`config.mk`:
```
export PLATFORM = ihp-sg13g2
export DESIGN_NAME = instr_loader
export DESIGN_NICKNAME = d
export VERILOG_FILES = /design/src/rtl/instr_loader_pkg.sv /design/src/rtl/instr_loader.sv
export SDC_FILE = /design/constraint.sdc
export NUM_CORES = 1
export LEC_CHECK = 0
export BUFFER_PORTS_ARGS = -buffer_cell sg13g2_buf_2
export CAP_MARGIN = 20
export CORE_ASPECT_RATIO = 1.5
export CORE_UTILIZATION = 31
export DETAILED_ROUTE_END_ITERATION = 10
export GPL_TIMING_DRIVEN = 1
export HOLD_SLACK_MARGIN = 0.02
export MAX_ROUTING_LAYER = Metal4
export PLACE_DENSITY = 0.48
export SETUP_SLACK_MARGIN = 0.2
export SYNTH_ARGS = -nofsm -noshare
export SYNTH_HDL_FRONTEND = slang
export SYNTH_SLANG_ARGS = --single-unit
```
`constraint.sdc`:
```
create_clock -name clk -period 5 [get_ports clk]
set_input_delay 0.75 -clock clk [delete_from_list [all_inputs] [get_ports clk]]
set_output_delay 0.75 -clock clk [all_outputs]
set_load 0.005 [all_outputs]
```
`src/rtl/instr_loader_pkg.sv`:
```
// instr_loader_pkg: shared definitions for the boot-time instruction loader.
//   - state_e            : loader FSM state encoding
//   - STREAM_MSB_FIRST   : byte order of the incoming stream (length and words)
//   - IMEM_DEPTH_DEFAULT : default instruction-memory depth in 16-bit words
//   - assemble_word()    : joins two stream bytes into a 16-bit value
package instr_loader_pkg;

  localparam int unsigned IMEM_DEPTH_DEFAULT = 256;

  // Both the length field and the instruction words arrive MSB first.
  localparam bit STREAM_MSB_FIRST = 1'b1;

  typedef enum logic [2:0] {
    ST_LEN_HI,
    ST_LEN_LO,
    ST_DATA_HI,
    ST_DATA_LO,
    ST_CHK,
    ST_DONE,
    ST_ERROR
  } state_e;

  function automatic logic [15:0] assemble_word(input logic [7:0] first,
                                                input logic [7:0] second);
    return STREAM_MSB_FIRST ? {first, second} : {second, first};
  endfunction

endpackage

```
`src/rtl/instr_loader.sv`:
```
// instr_loader: boot-time program loader sitting in front of the instruction
// memory and PC. Receives a byte stream (valid/ready), reads a 16-bit length N,
// then N 16-bit words, writing them to imem at addresses 0..N-1. cpu_run is held
// low until the whole image has been committed.
//
// Ports:
//   clk, rst_n            clock, asynchronous active-low reset
//   start                 restart pulse, honoured only in DONE or ERROR
//   byte_valid/byte_data  incoming stream byte
//   byte_ready            loader can take a byte this cycle (combinational)
//   imem_we/addr/wdata    one-cycle instruction-memory write port
//   word_count            words written in the current load
//   cpu_run               image valid, CPU may fetch
//   load_err              high while in ERROR
//
// Build option: define INSTR_LOADER_CHECKSUM_EN to require a trailing XOR
// checksum byte (XOR of all length and data bytes) before releasing the CPU.
module instr_loader
  import instr_loader_pkg::*;
#(
  parameter int unsigned IMEM_DEPTH = IMEM_DEPTH_DEFAULT,
  parameter int unsigned ADDR_W     = 16
) (
  input  logic              clk,
  input  logic              rst_n,
  input  logic              start,
  input  logic              byte_valid,
  input  logic [7:0]        byte_data,
  output logic              byte_ready,
  output logic              imem_we,
  output logic [ADDR_W-1:0] imem_addr,
  output logic [15:0]       imem_wdata,
  output logic [ADDR_W-1:0] word_count,
  output logic              cpu_run,
  output logic              load_err
);

  state_e            state_q, state_d;
  logic [15:0]       len_q, len_d;
  logic [7:0]        hi_q, hi_d;
  logic              imem_we_q, imem_we_d;
  logic [ADDR_W-1:0] imem_addr_q, imem_addr_d;
  logic [15:0]       imem_wdata_q, imem_wdata_d;
  logic [ADDR_W-1:0] word_count_q, word_count_d;
  logic              cpu_run_q, cpu_run_d;
  logic              load_err_q, load_err_d;
`ifdef INSTR_LOADER_CHECKSUM_EN
  logic [7:0]        chk_q, chk_d;
`endif

  logic        accept;
  logic        restart;
  logic [15:0] len_w;

  always_comb begin
    byte_ready = (state_q != ST_DONE) && (state_q != ST_ERROR);
  end

  always_comb begin
    state_d      = state_q;
    len_d        = len_q;
    hi_d         = hi_q;
    imem_we_d    = 1'b0;
    imem_addr_d  = imem_addr_q;
    imem_wdata_d = imem_wdata_q;
    word_count_d = word_count_q;
`ifdef INSTR_LOADER_CHECKSUM_EN
    chk_d        = chk_q;
`endif

    accept  = byte_valid && byte_ready;
    restart = start && ((state_q == ST_DONE) || (state_q == ST_ERROR));
    // The byte latch holds the first byte of both the length and each word.
    len_w   = assemble_word(hi_q, byte_data);

    case (state_q)
      ST_LEN_HI: if (accept) begin
        hi_d    = byte_data;
        state_d = ST_LEN_LO;
      end
      ST_LEN_LO: if (accept) begin
        len_d = len_w;
        if ((len_w == 16'h0000) || (32'(len_w) > IMEM_DEPTH)) state_d = ST_ERROR;
        else                                                  state_d = ST_DATA_HI;
      end
      ST_DATA_HI: if (accept) begin
        hi_d    = byte_data;
        state_d = ST_DATA_LO;
      end
      ST_DATA_LO: if (accept) begin
        imem_we_d    = 1'b1;
        imem_addr_d  = word_count_q;
        imem_wdata_d = len_w;
        word_count_d = word_count_q + ADDR_W'(1);
        if ((32'(word_count_q) + 32'd1) < 32'(len_q)) state_d = ST_DATA_HI;
`ifdef INSTR_LOADER_CHECKSUM_EN
        else                                          state_d = ST_CHK;
`else
        else                                          state_d = ST_DONE;
`endif
      end
`ifdef INSTR_LOADER_CHECKSUM_EN
      ST_CHK: if (accept) begin
        state_d = (byte_data == chk_q) ? ST_DONE : ST_ERROR;
      end
`endif
      ST_DONE, ST_ERROR: if (restart) begin
        state_d      = ST_LEN_HI;
        word_count_d = '0;
      end
      default: state_d = ST_ERROR;
    endcase

`ifdef INSTR_LOADER_CHECKSUM_EN
    if (accept && (state_q != ST_CHK)) chk_d = chk_q ^ byte_data;
    if (restart)                       chk_d = '0;
`endif

    // cpu_run follows DONE one cycle late so the final write lands first.
    cpu_run_d  = (state_q == ST_DONE) && !start;
    load_err_d = (state_d == ST_ERROR);
  end

  always_ff @(posedge clk or negedge rst_n) begin
    if (!rst_n) begin
      state_q      <= ST_LEN_HI;
      len_q        <= '0;
      hi_q         <= '0;
      imem_we_q    <= 1'b0;
      imem_addr_q  <= '0;
      imem_wdata_q <= '0;
      word_count_q <= '0;
      cpu_run_q    <= 1'b0;
      load_err_q   <= 1'b0;
`ifdef INSTR_LOADER_CHECKSUM_EN
      chk_q        <= '0;
`endif
    end else begin
      state_q      <= state_d;
      len_q        <= len_d;
      hi_q         <= hi_d;
      imem_we_q    <= imem_we_d;
      imem_addr_q  <= imem_addr_d;
      imem_wdata_q <= imem_wdata_d;
      word_count_q <= word_count_d;
      cpu_run_q    <= cpu_run_d;
      load_err_q   <= load_err_d;
`ifdef INSTR_LOADER_CHECKSUM_EN
      chk_q        <= chk_d;
`endif
    end
  end

  assign imem_we    = imem_we_q;
  assign imem_addr  = imem_addr_q;
  assign imem_wdata = imem_wdata_q;
  assign word_count = word_count_q;
  assign cpu_run    = cpu_run_q;
  assign load_err   = load_err_q;

endmodule

```
# Word level (Yosys, flattened, before mapping)
# Cells that the tools add are included.
# Widths: inputs -> output; s select.
dict set report word_totals {
  in_bits 12
  reg_bits 78
  output_inout_bits 52
  elab_cells 52
}
dict set report classes {
  magnitude_cmp 2
  n_eq_ne 10
  n_reduce_logical 16
  n_mux 13
  add_sub_neg 2
}
# operator n
set ops {}
lappend ops {{$mux 16} 2}
lappend ops {{$pmux 16 s2} 1}
lappend ops {{$mux 3} 7}
lappend ops {{$add 16x1->17 const B} 1}
lappend ops {{$lt 17x16->1} 1}
lappend ops {{$add 16x1->16 const B} 1}
lappend ops {{$gt 16x9->1 const B} 1}
lappend ops {{$logic_not 16->1} 1}
lappend ops {{$pmux 3 s5} 1}
lappend ops {{$eq 3x3->1 const B} 3}
lappend ops {{$eq 3x2->1 const B} 2}
lappend ops {{$ne 3x3->1 const B} 2}
lappend ops {{$reduce_and 2->1} 3}
lappend ops {{$logic_and 1x1->1} 4}
lappend ops {{$ne 2x2->1 const B} 2}
lappend ops {{$reduce_or 2->1} 2}
lappend ops {{$eq 3x1->1 const B} 1}
lappend ops {{$logic_not 3->1} 1}
lappend ops {{$reduce_and 3->1} 1}
lappend ops {{$logic_or 1x1->1} 2}
lappend ops {{$mux 1} 2}
lappend ops {{$reduce_bool 2->1} 1}
lappend ops {{$logic_not 1->1} 1}

# Depth between registers and ports, before layout
# Gate-level depths: netlist (run 1).
dict set report logic_depth {
  word_depth 6
  ltp_mapped 10
  ltp_nobuf 8
}

# Worst setup path after synthesis (run 1)
# No wires, ideal clock.
dict set report synth_timing {
  kind {in2reg}
  from {input byte_valid}
  to {register word_count_q[14] (netlist: word_count[14])}
  cell_stages 9
  setup_slack_ns 3.338
  setup_time_ns 0.125
  arrival_ns 1.536
  n_path_buf 2
  required_ns 4.875
  cell_sequence {nor2b_1 > nand2_1 > inv_1 > a21o_1 > a22oi_1 > buf_1 > buf_1 > o21ai_1 > o21ai_1}
}
dict set report synth_via {
  elab_chain_cells 3
}
# element line_no
set synth_lines {}
lappend synth_lines {{start, declared} instr_loader.sv:27} ;# input logic byte_valid,
lappend synth_lines {{$logic_and 1x1->1} instr_loader.sv:71} ;# accept = byte_valid && byte_ready;
lappend synth_lines {{$ne 2x2->1 (no source line)} n/a}
lappend synth_lines {{$reduce_and 3->1 (no source line)} n/a}
lappend synth_lines {{end signal, assigned} instr_loader.sv:145} ;# word_count_q <= word_count_d;
lappend synth_lines {{end, declared} instr_loader.sv:44} ;# logic [ADDR_W-1:0] word_count_q, word_count_d;
# Every way passes these cells.
# A chain may end at the register's enable or synchronous reset.

# Worst setup path after layout (run 1)
dict set report layout_timing {
  from {register word_count_q[3] (netlist: word_count[3])}
  to {register load_err_q (netlist: load_err)}
}
dict set report layout_via {
  elab_chain_cells 6
}
# element line_no
set layout_lines {}
lappend layout_lines {{$add 16x1->17} instr_loader.sv:95} ;# if ((32'(word_count_q) + 32'd1) < 32'(len_q)) state_d = ST_DATA_HI;
lappend layout_lines {{$lt 17x16->1} instr_loader.sv:95}
lappend layout_lines {{$mux 3} instr_loader.sv:95}
lappend layout_lines {{$mux 3} instr_loader.sv:90} ;# ST_DATA_LO: if (accept) begin
lappend layout_lines {{$pmux 3 s5} instr_loader.sv:76} ;# case (state_q)
lappend layout_lines {{$eq 3x3->1} instr_loader.sv:121} ;# load_err_d = (state_d == ST_ERROR);
lappend layout_lines {{via load_err_d} instr_loader.sv:46} ;# logic load_err_q, load_err_d;
lappend layout_lines {{end signal, assigned} instr_loader.sv:147} ;# load_err_q <= load_err_d;
lappend layout_lines {{end, declared} instr_loader.sv:46}
# The timed path passes the listed nets, and every way through them passes these cells.

==> impl_metrics.csv, run 1 <==
group,metric,value,unit
status,status,"finished with violations",
status,failed_checks,"max-fanout violations",
detailed_routing,drtPass1Iterations,4,
worst_setup_path,reg2reg_to,"load_err",
floorplanning,die_w,158,µm
floorplanning,fp.dieH,220,µm
cts,cts_resized,0,
detailed_routing,vias,3092,
floorplanning,initial_core_util,0.317,
cells_and_area,instances_no_fill,488,
pwr,total_power,2.39,mW
global_route,grt_pass1_vias,3254,
cts,cts_setup_buffers,0,
detailed_routing,vias_per_cell,6.34,
worst_setup_path,rr_startpoint,"word_count[3]",
pwr,p_int,1.84,mW
timing,drv_fanout,1,
timing,drv_slew,0,
worst_setup_path,cpMaxStageDelayCell,"nand4_1",
detailed_routing,routed_wl,14400,µm
timing,hold_viol,0,
pwr,power_frac_comb,0.207,
floorplanning,die-area,34800,µm²
timing,skew,2.49,ps
place,dp_slack,2810,ps
timing,fin_crit_sh,0.424,
timing,setup_tns,0,ps
detailed_routing,wire_per_inst,29.6,µm
worst_setup_path,arrival,2280,ps
detailed_routing,postRouteAntennaNets,0,
worst_setup_path,path_buf_inv,0,
cells_and_area,n_fill_cell,1419,
pwr,clkPwrFrac,0.285,
min_path,min_to,"imem_addr[8]",
cts,root_buffer,"buf_8",
pwr,ir_drop,4.99,mV
place,gp_congestion,0.622,
worst_setup_path,crit_path_cell_trace,"nand4_1 -> nor4_2 -> and2_1 -> mux2_1 -> nor2_1 -> o21ai_1 -> a221oi_1 -> a21oi_1",
timing,maxSlewHeadroom,0.783,
worst_setup_path,cp_top_family,"simple AND/OR/NAND/NOR gates",
worst_setup_path,max_stage_delay,500,ps
pwr,seqPwrFrac,0.508,
cts,clock-sinks,78,
yosys,synth.most_common_cell,"dfrbpq_1",
cts,h-tree-depth,4,
worst_setup_path,cp_max_fo,8,
yosys,synth_area,7060,µm²
min_path,min_from,"imem_addr[8]",
timing,grt_setup_unrepaired,"false",
yosys,yosysSeqAreaShare,0.541,
cells_and_area,fin_util,0.380,
min_path,holdPathStages,2,
yosys,synth_area_leaders,"dfrbpq_1 (54%), mux2_1 (11%), o21ai_1 (7.1%)",
yosys,yosysWarnings,1,
worst_setup_path,cp-end-kind,"register",
cells_and_area,fin_area,8480,µm²
worst_setup_path,cp-start-kind,"register",
floorplanning,rows,48,
worst_setup_path,r2r_cells,8,
cts,clock_latency,290,ps
yosys,synth_cells,392,
min_path,hp-class,"register to register",
timing,tightest_slew,545,ps
global_route,grt.overflow.total,0,
timing,min_period,2120,ps
cts,hold_buffers,0,
cells_and_area,nets,500,
place,placedCellCount,469,
yosys,synth_commonest_cells,"dfrbpq_1 (78), o21ai_1 (55), mux2_1 (44)",
floorplanning,io_pins,64,
cells_and_area,drive_gt1_frac,0.172,
pwr,p_sw_frac,0.228,
global_route,grt_max_degree,17,
place,placed_area,7710,µm²
yosys,syn_nets,404,
worst_setup_path,path_class,"register to register",
cts,cts_buffers,17,
cells_and_area,syn2layout_area_growth,20.0,%
cts,path_clk_slew,30,ps
yosys,yosysTopAreaCellShare,0.541,
floorplanning,tap_cells,0,
yosys,synth_area_leader_cell,"dfrbpq_1",
timing,holdWs,281,ps
flow_run,drv_cap,0,
yosys,avgSynthCellArea,18.0,µm²
detailed_routing,drt_iter0_markers,246,
yosys,ys_ff_latch,78,
global_route,grt_use_total,0.0804,
place,numPortBuffers,63,
timing,setup_ws,2880,ps
pwr,power.density,282,nW/µm²
cells_and_area,diodes,0,
yosys,synthFlopType,"dfrbpq_1",
timing,setup_viol_count_final,0,
timing,fmax,0.472,GHz
cts,cts_buffer_depth,2,
floorplanning,core_area,22300,µm²
pwr,p_leak,911,nW
yosys,ys_types,28,
cts,cts_tree,"done",
global_route,grt_pass1_wl,22500,µm
worst_setup_path,cp.required,5160,ps
global_route,antenna_found_initial,0,
worst_setup_path,rrSetupSlack,2880,ps
place,place_hpwl,11200,µm
detailed_routing,drc,0,
pwr,power_switching,0.544,mW
-- logic make-up after synthesis --
group	after synthesis	share of synthesized area
buf+inv	46	0.0452
compound gates	92	0.133
flops	78	0.541
xor+xnor	6	0.0123
simple gates	126	0.155
mux	44	0.113
-- registers in the layout, indices dropped and copies added (netlist names) --
name        count
len_q          16
imem_we         1
state_q         3
imem_addr      16
cpu_run         1
load_err        1
word_count     16
hi_q            8
imem_wdata     16
-- power groups by stage --
stage / Sequential (mW) / Clock (mW) / Combinational [mW]
finish: 1.21 / 0.682 / 0.494
global route: 1.24 / 0.724 / 0.554
floorplan: 1.19 / 0 / 0.338
detailed placement: 1.22 / 0 / 0.505
CTS: 1.22 / 0.694 / 0.503
global placement: 1.22 / 0 / 0.499
-- worst register-to-register path, stage by stage (launching register included) --
cell and delay (ps):
dfrbpq_1 250, nand4_1 500, nor4_2 350, and2_1 200, mux2_1 180, nor2_1 60, o21ai_1 100, a221oi_1 210
a21oi_1 140
-- how the worst max path moves through the flow --
| stage | start | endpoint | slack, ps | cells past startpoint |
|---|---|---|---|---|
| 3_5_place_dp | byte_valid | word_count[5] | 2810 | 9 |
| 4_1_cts | word_count[3] | load_err | 2900 | 8 |
| 6_report | word_count[3] | load_err | 2880 | 8 |
| 2_1_floorplan | byte_valid | word_count[14] | 3340 | 9 |
| 5_1_grt | word_count[3] | load_err | 2630 | 8 |
| 3_3_place_gp | byte_valid | word_count[5] | 2830 | 9 |
-- area by class of cell --
| class | instances | area, µm² | area share |
|---|---|---|---|
| clock buffer | 17 | 749 | 0.0884 |
| clock inverter | 2 | 10.9 | 0.00128 |
| inverter | 20 | 109 | 0.0128 |
| multi-input combinational | 268 | 2920 | 0.345 |
| sequential | 78 | 3820 | 0.451 |
| timing repair buffer | 103 | 862 | 0.102 |
-- placed cells by master (no fill, tap or decap), drive strengths merged --
cell and n:
nor2b 10, nand2b 9, nor2 27, a221oi 12, nand4 4, buf 120
mux2 44, dfrbpq 78, xnor2 3, nor4 5, and4 2, and2 5
inv 22, and3 2, nand3 15, a21o 8, xor2 3, nor3 9
or3 2, nand2 36, a21oi 13, o21ai 55, a22oi 4
-- layer usage --
layer / routed length, µm / GRT usage
Metal4: 286 / 0.00215
Metal3: 6370 / 0.0915
Metal5: 0 / -
Metal2: 7770 / 0.145
Power figures use the tool's default switching activity.
==> inputs of run 2 (changes only) <==
--- a/config.mk
+++ b/config.mk
@@ -5,6 +5,7 @@
 export SDC_FILE = /design/constraint.sdc
 export NUM_CORES = 1
 export LEC_CHECK = 0
+export ABC_AREA = 1
 export BUFFER_PORTS_ARGS = -buffer_cell sg13g2_buf_2
 export CAP_MARGIN = 20
 export CORE_ASPECT_RATIO = 1.5
@@ -13,7 +14,7 @@
 export GPL_TIMING_DRIVEN = 1
 export HOLD_SLACK_MARGIN = 0.02
 export MAX_ROUTING_LAYER = Metal4
-export PLACE_DENSITY = 0.48
+export PLACE_DENSITY = 0.49
 export SETUP_SLACK_MARGIN = 0.2
 export SYNTH_ARGS = -nofsm -noshare
 export SYNTH_HDL_FRONTEND = slang
==> constraint.sdc (replaced) <==
create_clock -name clk -period 1.99 [get_ports clk]
set_input_delay 0.2985 -clock clk [delete_from_list [all_inputs] [get_ports clk]]
set_output_delay 0.2985 -clock clk [all_outputs]
set_load 0.005 [all_outputs]
==> run 2 against run 1 <==
Net effect:
- the flow still finishes with violations (max-fanout violations)
- setup slack got worse by 2700 ps
- maximum frequency rose by 20%
- synthesized area shrank 9.3%
- critical path depth grew 8
- utilization is 2.1 points higher
- clock power grew to 2.6 times the previous value
- cell area decreased by 3.7%
- sequential share of layout area increased by 1.8 points
- critical endpoint unchanged
==> impl_metrics.csv, run 2 <==
group,metric,value,unit
detailed_routing,wl_metal2,7440,µm
yosys,yosysSeqAreaShare,0.596,
yosys,avgSynthCellArea,16.1,µm²
detailed_routing,routed_wl,12700,µm
global_route,grt_use_total,0.0782,
detailed_routing,postRouteAntennaNets,0,
cells_and_area,fin_util,0.401,
place,place_hpwl,10000,µm
worst_setup_path,cp-start-kind,"register",
yosys,synth_area,6410,µm²
timing,skew,5.70,ps
detailed_routing,drc,0,
yosys,syn_nets,411,
yosys,synth.most_common_cell,"nand2_1",
timing,fin_crit_sh,0.885,
worst_setup_path,cp-end-kind,"register",
worst_setup_path,rr_startpoint,"word_count[2]",
detailed_routing,vias_per_cell,5.47,
pwr,ir_drop,6.40,mV
worst_setup_path,cp.depth,16,
cts,cts_buffers,17,
yosys,synth_area_leaders,"dfrbpq_1 (60%), nand2_1 (12%), o21ai_1 (10%)",
floorplanning,tap_cells,0,
place,gp_congestion,0.615,
worst_setup_path,arrival,1930,ps
worst_setup_path,crit_path_cell_trace,"nor2b_2 -> nand3_1 -> nor2_2 -> nand4_1 -> nor2_2 -> nand3_1 -> nand3b_1 -> xnor2_1 -> nor2_1 -> nor2_1 -> nand2_1 -> nand2_2 -> nand2_2 -> nand2_2 -> nand2_2 -> a21oi_2",
global_route,grt_pass1_wl,20000,µm
worst_setup_path,rrSetupSlack,230,ps
place,dp_slack,115,ps
worst_setup_path,cpMaxStageDelayCell,"dfrbpq_2",
min_path,hp-class,"primary input to register",
cells_and_area,layout_commonest_cell,"nand2_1",
yosys,synthFlopType,"dfrbpq_1",
pwr,total_power,5.82,mW
status,failed_checks,"max-fanout violations",
worst_setup_path,max_stage_delay,200,ps
timing,setup_viol_count_final,0,
yosys,synth_cells,399,
global_route,grt_pass1_vias,3053,
cts,clock_latency,300,ps
cts,clock-sinks,78,
status,status,"finished with violations",
global_route,grt.overflow.total,0,
cells_and_area,nets,534,
detailed_routing,vias,2927,
floorplanning,die_w,152,µm
cts,cts_buffer_depth,2,
pwr,power.density,714,nW/µm²
global_route,antenna_found_initial,0,
worst_setup_path,r2r_cells,16,
yosys,synth_commonest_cells,"nand2_1 (106), dfrbpq_1 (78), o21ai_1 (73)",
worst_setup_path,crit_start,"word_count[2]",
worst_setup_path,path_buf_inv,0,
worst_setup_path,cp-endpoint,"load_err",
cts,cts_tree,"done",
place,numPortBuffers,63,
timing,min_period,1760,ps
cts,path_clk_slew,30,ps
yosys,ys_types,25,
floorplanning,io_pins,64,
worst_setup_path,cp.required,2160,ps
worst_setup_path,crit_top_cell,"nand2_2",
detailed_routing,drt_iter0_markers,118,
cells_and_area,drive_gt1_frac,0.181,
timing,maxSlewHeadroom,0.847,
worst_setup_path,path_class,"register to register",
detailed_routing,wl_metal3,5110,µm
timing,drv_slew,0,
floorplanning,initial_core_util,0.315,
cts,hold_buffers,0,
timing,hold_viol,0,
cells_and_area,syn2layout_area_growth,27.3,%
global_route,grt_max_degree,17,
yosys,synth_area_leader_cell,"dfrbpq_1",
flow_run,drv_cap,0,
cells_and_area,diodes,0,
timing,fmax,0.568,GHz
floorplanning,core_area,20400,µm²
timing,tightest_slew,384,ps
timing,drv_fanout,1,
cells_and_area,layout.cells.most_common_list,"nand2_1 (105), dfrbpq_1 (75), o21ai_1 (73), buf_1 (66), buf_2 (64)",
cells_and_area,instances_no_fill,535,
detailed_routing,drtPass1Iterations,4,
timing,setup_tns,0,ps
worst_setup_path,cp_top_family,"simple AND/OR/NAND/NOR gates",
worst_setup_path,reg2reg_to,"load_err",
timing,setup_ws,229,ps
place,placedCellCount,490,
yosys,ys_ff_latch,78,
floorplanning,rows,46,
yosys,yosysTopAreaCellShare,0.596,
detailed_routing,wire_per_inst,23.7,µm
floorplanning,fp.dieH,211,µm
yosys,yosysWarnings,1,
worst_setup_path,cp_max_fo,5,
cts,h-tree-depth,4,
pwr,p_leak,801,nW
cts,root_buffer,"buf_8",
floorplanning,die-area,32200,µm²
timing,grt_setup_unrepaired,"true",
detailed_routing,wl_metal4,126,µm
-- run 2: cell types whose count changed after synthesis, sizes merged, moves of 4 or more --
cell | previous run | this run
nand2 | 36 | 111
mux2 | 44 | 1
inv | 20 | 46
o21ai | 55 | 73
buf | 26 | 13
a221oi | 12 | 0
nand2b | 9 | 1
nand3 | 15 | 8
nor2b | 10 | 3
a21o | 8 | 2
nor3 | 9 | 4
and2 | 5 | 1
xnor2 | 3 | 7
-- run 2: how the worst min path moves through the flow --
stage,from,to,slack [ps],depth (start not counted)
after detailed placement,imem_wdata[7],imem_wdata[7],280,2
after CTS,byte_data[4],hi_q[4],180,3
after global placement,imem_addr[11],imem_addr[11],280,2
final,byte_data[1],hi_q[1],200,3
after floorplan,len_q[3],len_q[3],270,2
after global routing,byte_data[4],hi_q[4],180,3
-- run 2: power breakdown --
part / switching (mW) / internal, mW
combinational: 0.577 / 0.424
sequential: 0.188 / 2.83
clock: 0.526 / 1.28
total: 1.29 / 4.53
-- run 2: layer usage --
layer | vias to the layer above | GRT usage | share of wire
Metal5 | - | - | 0
Metal4 | 0 | 0 | 0.0099
Metal3 | 28 | 0.0823 | 0.40
Metal2 | 1278 | 0.151 | 0.59
Metal1 | 1621 | - | -
-- run 2: cell families after synthesis --
kind of cell    share of synthesized area
compound gates                      0.129
xor+xnor                           0.0159
buf+inv                            0.0538
flops                               0.596
mux                               0.00283
simple gates                        0.202
-- run 2: timing repair --
action	4_1_cts	5_1_grt
setup buffers	10	3
resized for setup	1	5
pin swaps	4	8
endpoints found under the setup margin	4	4
-- run 2: layout make-up --
class	count	area, µm²
clock buffers	30	844
clock inverters	2	10.9
fillers	1323	12200
inverters	46	250
multi-input cells	262	2260
flip-flops and latches	78	3830
repair buffers	117	965
-- run 2: metrics by stage --
stage,hold WS (ps),area [µm²]
6_report,202,8160
5_1_grt,178,8160
4_1_cts,184,8120
3_5_place_dp,280,7190
3_3_place_gp,278,7190
2_1_floorplan,268,6410
-- run 2: worst min-delay path, stage by stage --
cell     delay [ps]
buf_2            70
nand2_1          50
o21ai_1          40
==> inputs of run 3 (changes only) <==
--- a/config.mk
+++ b/config.mk
@@ -6,10 +6,11 @@
 export NUM_CORES = 1
 export LEC_CHECK = 0
 export ABC_AREA = 1
-export BUFFER_PORTS_ARGS = -buffer_cell sg13g2_buf_2
+export BUFFER_PORTS_ARGS = -buffer_cell sg13g2_buf_4
 export CAP_MARGIN = 20
 export CORE_ASPECT_RATIO = 1.5
 export CORE_UTILIZATION = 31
+export CTS_BUF_LIST = sg13g2_buf_8
 export DETAILED_ROUTE_END_ITERATION = 10
 export GPL_TIMING_DRIVEN = 1
 export HOLD_SLACK_MARGIN = 0.02
==> constraint.sdc (replaced) <==
create_clock -name clk -period 2.18 [get_ports clk]
set_input_delay 0.327 -clock clk [delete_from_list [all_inputs] [get_ports clk]]
set_output_delay 0.327 -clock clk [all_outputs]
set_load 0.005 [all_outputs]
==> run 3 against run 2 <==
Net effect:
- the flow still finishes with violations (max-fanout violations)
- setup slack gained 65 ps
- die area unchanged
- clock power is 48% lower
- clock skew hardly changed
- critical path depth stayed put
- final cell count shrank 4.1%
- register-to-register slack improved by 60 ps
- largest cell class unchanged
==> impl_metrics.csv, run 3 (same netlist as run 2, synthesis figures left out) <==
group,metric,value,unit
status,status,"finished with violations",
status,failed_checks,"max-fanout violations",
detailed_routing,vias_per_cell,5.71,
cells_and_area,drive_gt1_frac,0.185,
cts,cts_buffers,17,
timing,hold_viol,0,
floorplanning,io_pins,64,
global_route,grt_pass1_wl,19600,µm
cts,cts_buffer_depth,2,
floorplanning,rows,46,
global_route,grt.overflow.total,0,
worst_setup_path,cp_max_fo,5,
worst_setup_path,cpMaxStageDelayCell,"dfrbpq_2",
pwr,ir_drop,5.43,mV
worst_setup_path,crit_path_cell_trace,"nor2b_2 -> nand3_1 -> nor2_1 -> nand4_1 -> nor2_2 -> nand3_1 -> nand3b_1 -> xnor2_1 -> nor2_1 -> nor2_1 -> nand2_2 -> nand2_2 -> nand2_2 -> nand2_2 -> nand2_2 -> a21oi_2",
global_route,antenna_found_initial,0,
timing,drv_fanout,1,
detailed_routing,wire_per_inst,24.3,µm
timing,maxSlewHeadroom,0.875,
cells_and_area,diodes,0,
place,placedCellCount,483,
timing,skew,5.59,ps
cts,clock_latency,230,ps
detailed_routing,drtPass1Iterations,4,
worst_setup_path,path_class,"register to register",
place,gp_congestion,0.621,
cells_and_area,layout_commonest_cell,"nand2_1",
worst_setup_path,r2r_cells,16,
flow_run,drv_cap,0,
detailed_routing,drt_iter0_markers,120,
floorplanning,fp.dieH,211,µm
timing,setup_viol_count_final,0,
pwr,total_power,4.70,mW
global_route,grt_pass1_vias,3002,
timing,drv_slew,0,
cts,root_buffer,"buf_8",
timing,fin_crit_sh,0.865,
worst_setup_path,max_stage_delay,200,ps
detailed_routing,drc,0,
cts,cts_tree,"done",
pwr,power.density,589,nW/µm²
timing,fmax,0.530,GHz
cells_and_area,fin_util,0.392,
cells_and_area,layout.cells.most_common_list,"nand2_1 (104), dfrbpq_1 (75), o21ai_1 (73), buf_4 (63), inv_1 (48)",
min_path,holdPathStages,3,
timing,grt_setup_unrepaired,"true",
timing,min_period,1890,ps
floorplanning,initial_core_util,0.315,
worst_setup_path,arrival,1990,ps
cts,h-tree-depth,4,
cells_and_area,syn2layout_area_growth,24.6,%
worst_setup_path,crit_top_cell,"nand2_2",
detailed_routing,routed_wl,12500,µm
floorplanning,die-area,32200,µm²
cells_and_area,nets,525,
worst_setup_path,cp-end-kind,"register",
timing,setup_tns,0,ps
floorplanning,die_w,152,µm
place,numPortBuffers,63,
cells_and_area,instances_no_fill,513,
place,place_hpwl,9750,µm
detailed_routing,vias,2927,
cts,hold_buffers,0,
global_route,grt_use_total,0.0765,
detailed_routing,postRouteAntennaNets,0,
worst_setup_path,cp.required,2280,ps
cts,path_clk_slew,30,ps
timing,tightest_slew,314,ps
pwr,p_leak,814,nW
min_path,hp-class,"primary input to register",
floorplanning,core_area,20400,µm²
worst_setup_path,cp-start-kind,"register",
global_route,grt_max_degree,17,
floorplanning,tap_cells,0,
cts,clock-sinks,78,
run 3: cell types whose count changed in the layout (fill, tap and decap cells not counted), moves of 3 or more:
cell    previous run  this run
buf_2             64         1
buf_4              0        63
buf_1             66        44
buf_16            16         0
buf_8              1        17
nor2_1            22        25
nor2_2             4         1
run 3: layout make-up:
cell class / count / area [µm²]
multi-input combinational: 262 / 2260
timing repair buffer: 108 / 1240
fill: 1325 / 12400
sequential: 78 / 3830
clock inverter: 2 / 10.9
inverter: 46 / 250
clock buffer: 17 / 401
run 3: power by group:
group | internal (mW) | switching [mW] | total (mW)
logic | 0.482 | 0.516 | 0.998
registers | 2.58 | 0.183 | 2.77
clock network | 0.569 | 0.369 | 0.939
run 3: per-layer routing:
metal	share of wire	vias to the layer above	wire, µm	track usage
Metal5	0	-	0	-
Metal4	0.025	0	314	0
Metal3	0.44	29	5450	0.0848
Metal2	0.54	1318	6710	0.142
Metal1	-	1580	-	-
run 3: what timing repair did:
item | in CTS | in global routing
cloned | 0 | 0
setup endpoints to repair | 2 | 4
pin swaps | 0 | 7
gates resized for setup | 0 | 7
setup buffers | 1 | 10
run 3: worst paths after layout:
kind                       slack (ps)     startpoint   endpoint
max in group asynchronous        1320          rst_n    hi_q[2]
min in group asynchronous         320          rst_n  len_q[10]
max                               290  word_count[2]   load_err
max reg2reg                       290  word_count[2]   load_err
min reg2reg                       290       len_q[3]   len_q[3]
min                               270   byte_data[7]    hi_q[7]
run 3: worst max-delay path, delay by kind of cell (launching register included):
kind / cells / cell delay (ps)
xor+xnor: 1 / 170
flops: 1 / 200
compound gates: 1 / 70
simple gates: 14 / 1320
run 3: metrics by stage:
stage                     setup WS [ps]  instance area [µm²]  hold WS, ps
after global routing                130                 7990          251
after CTS                           217                 7890          256
final                               294                 7990          269
after global placement              224                 7480          281
after detailed placement            160                 7480          282
after floorplan                     381                 6410          268
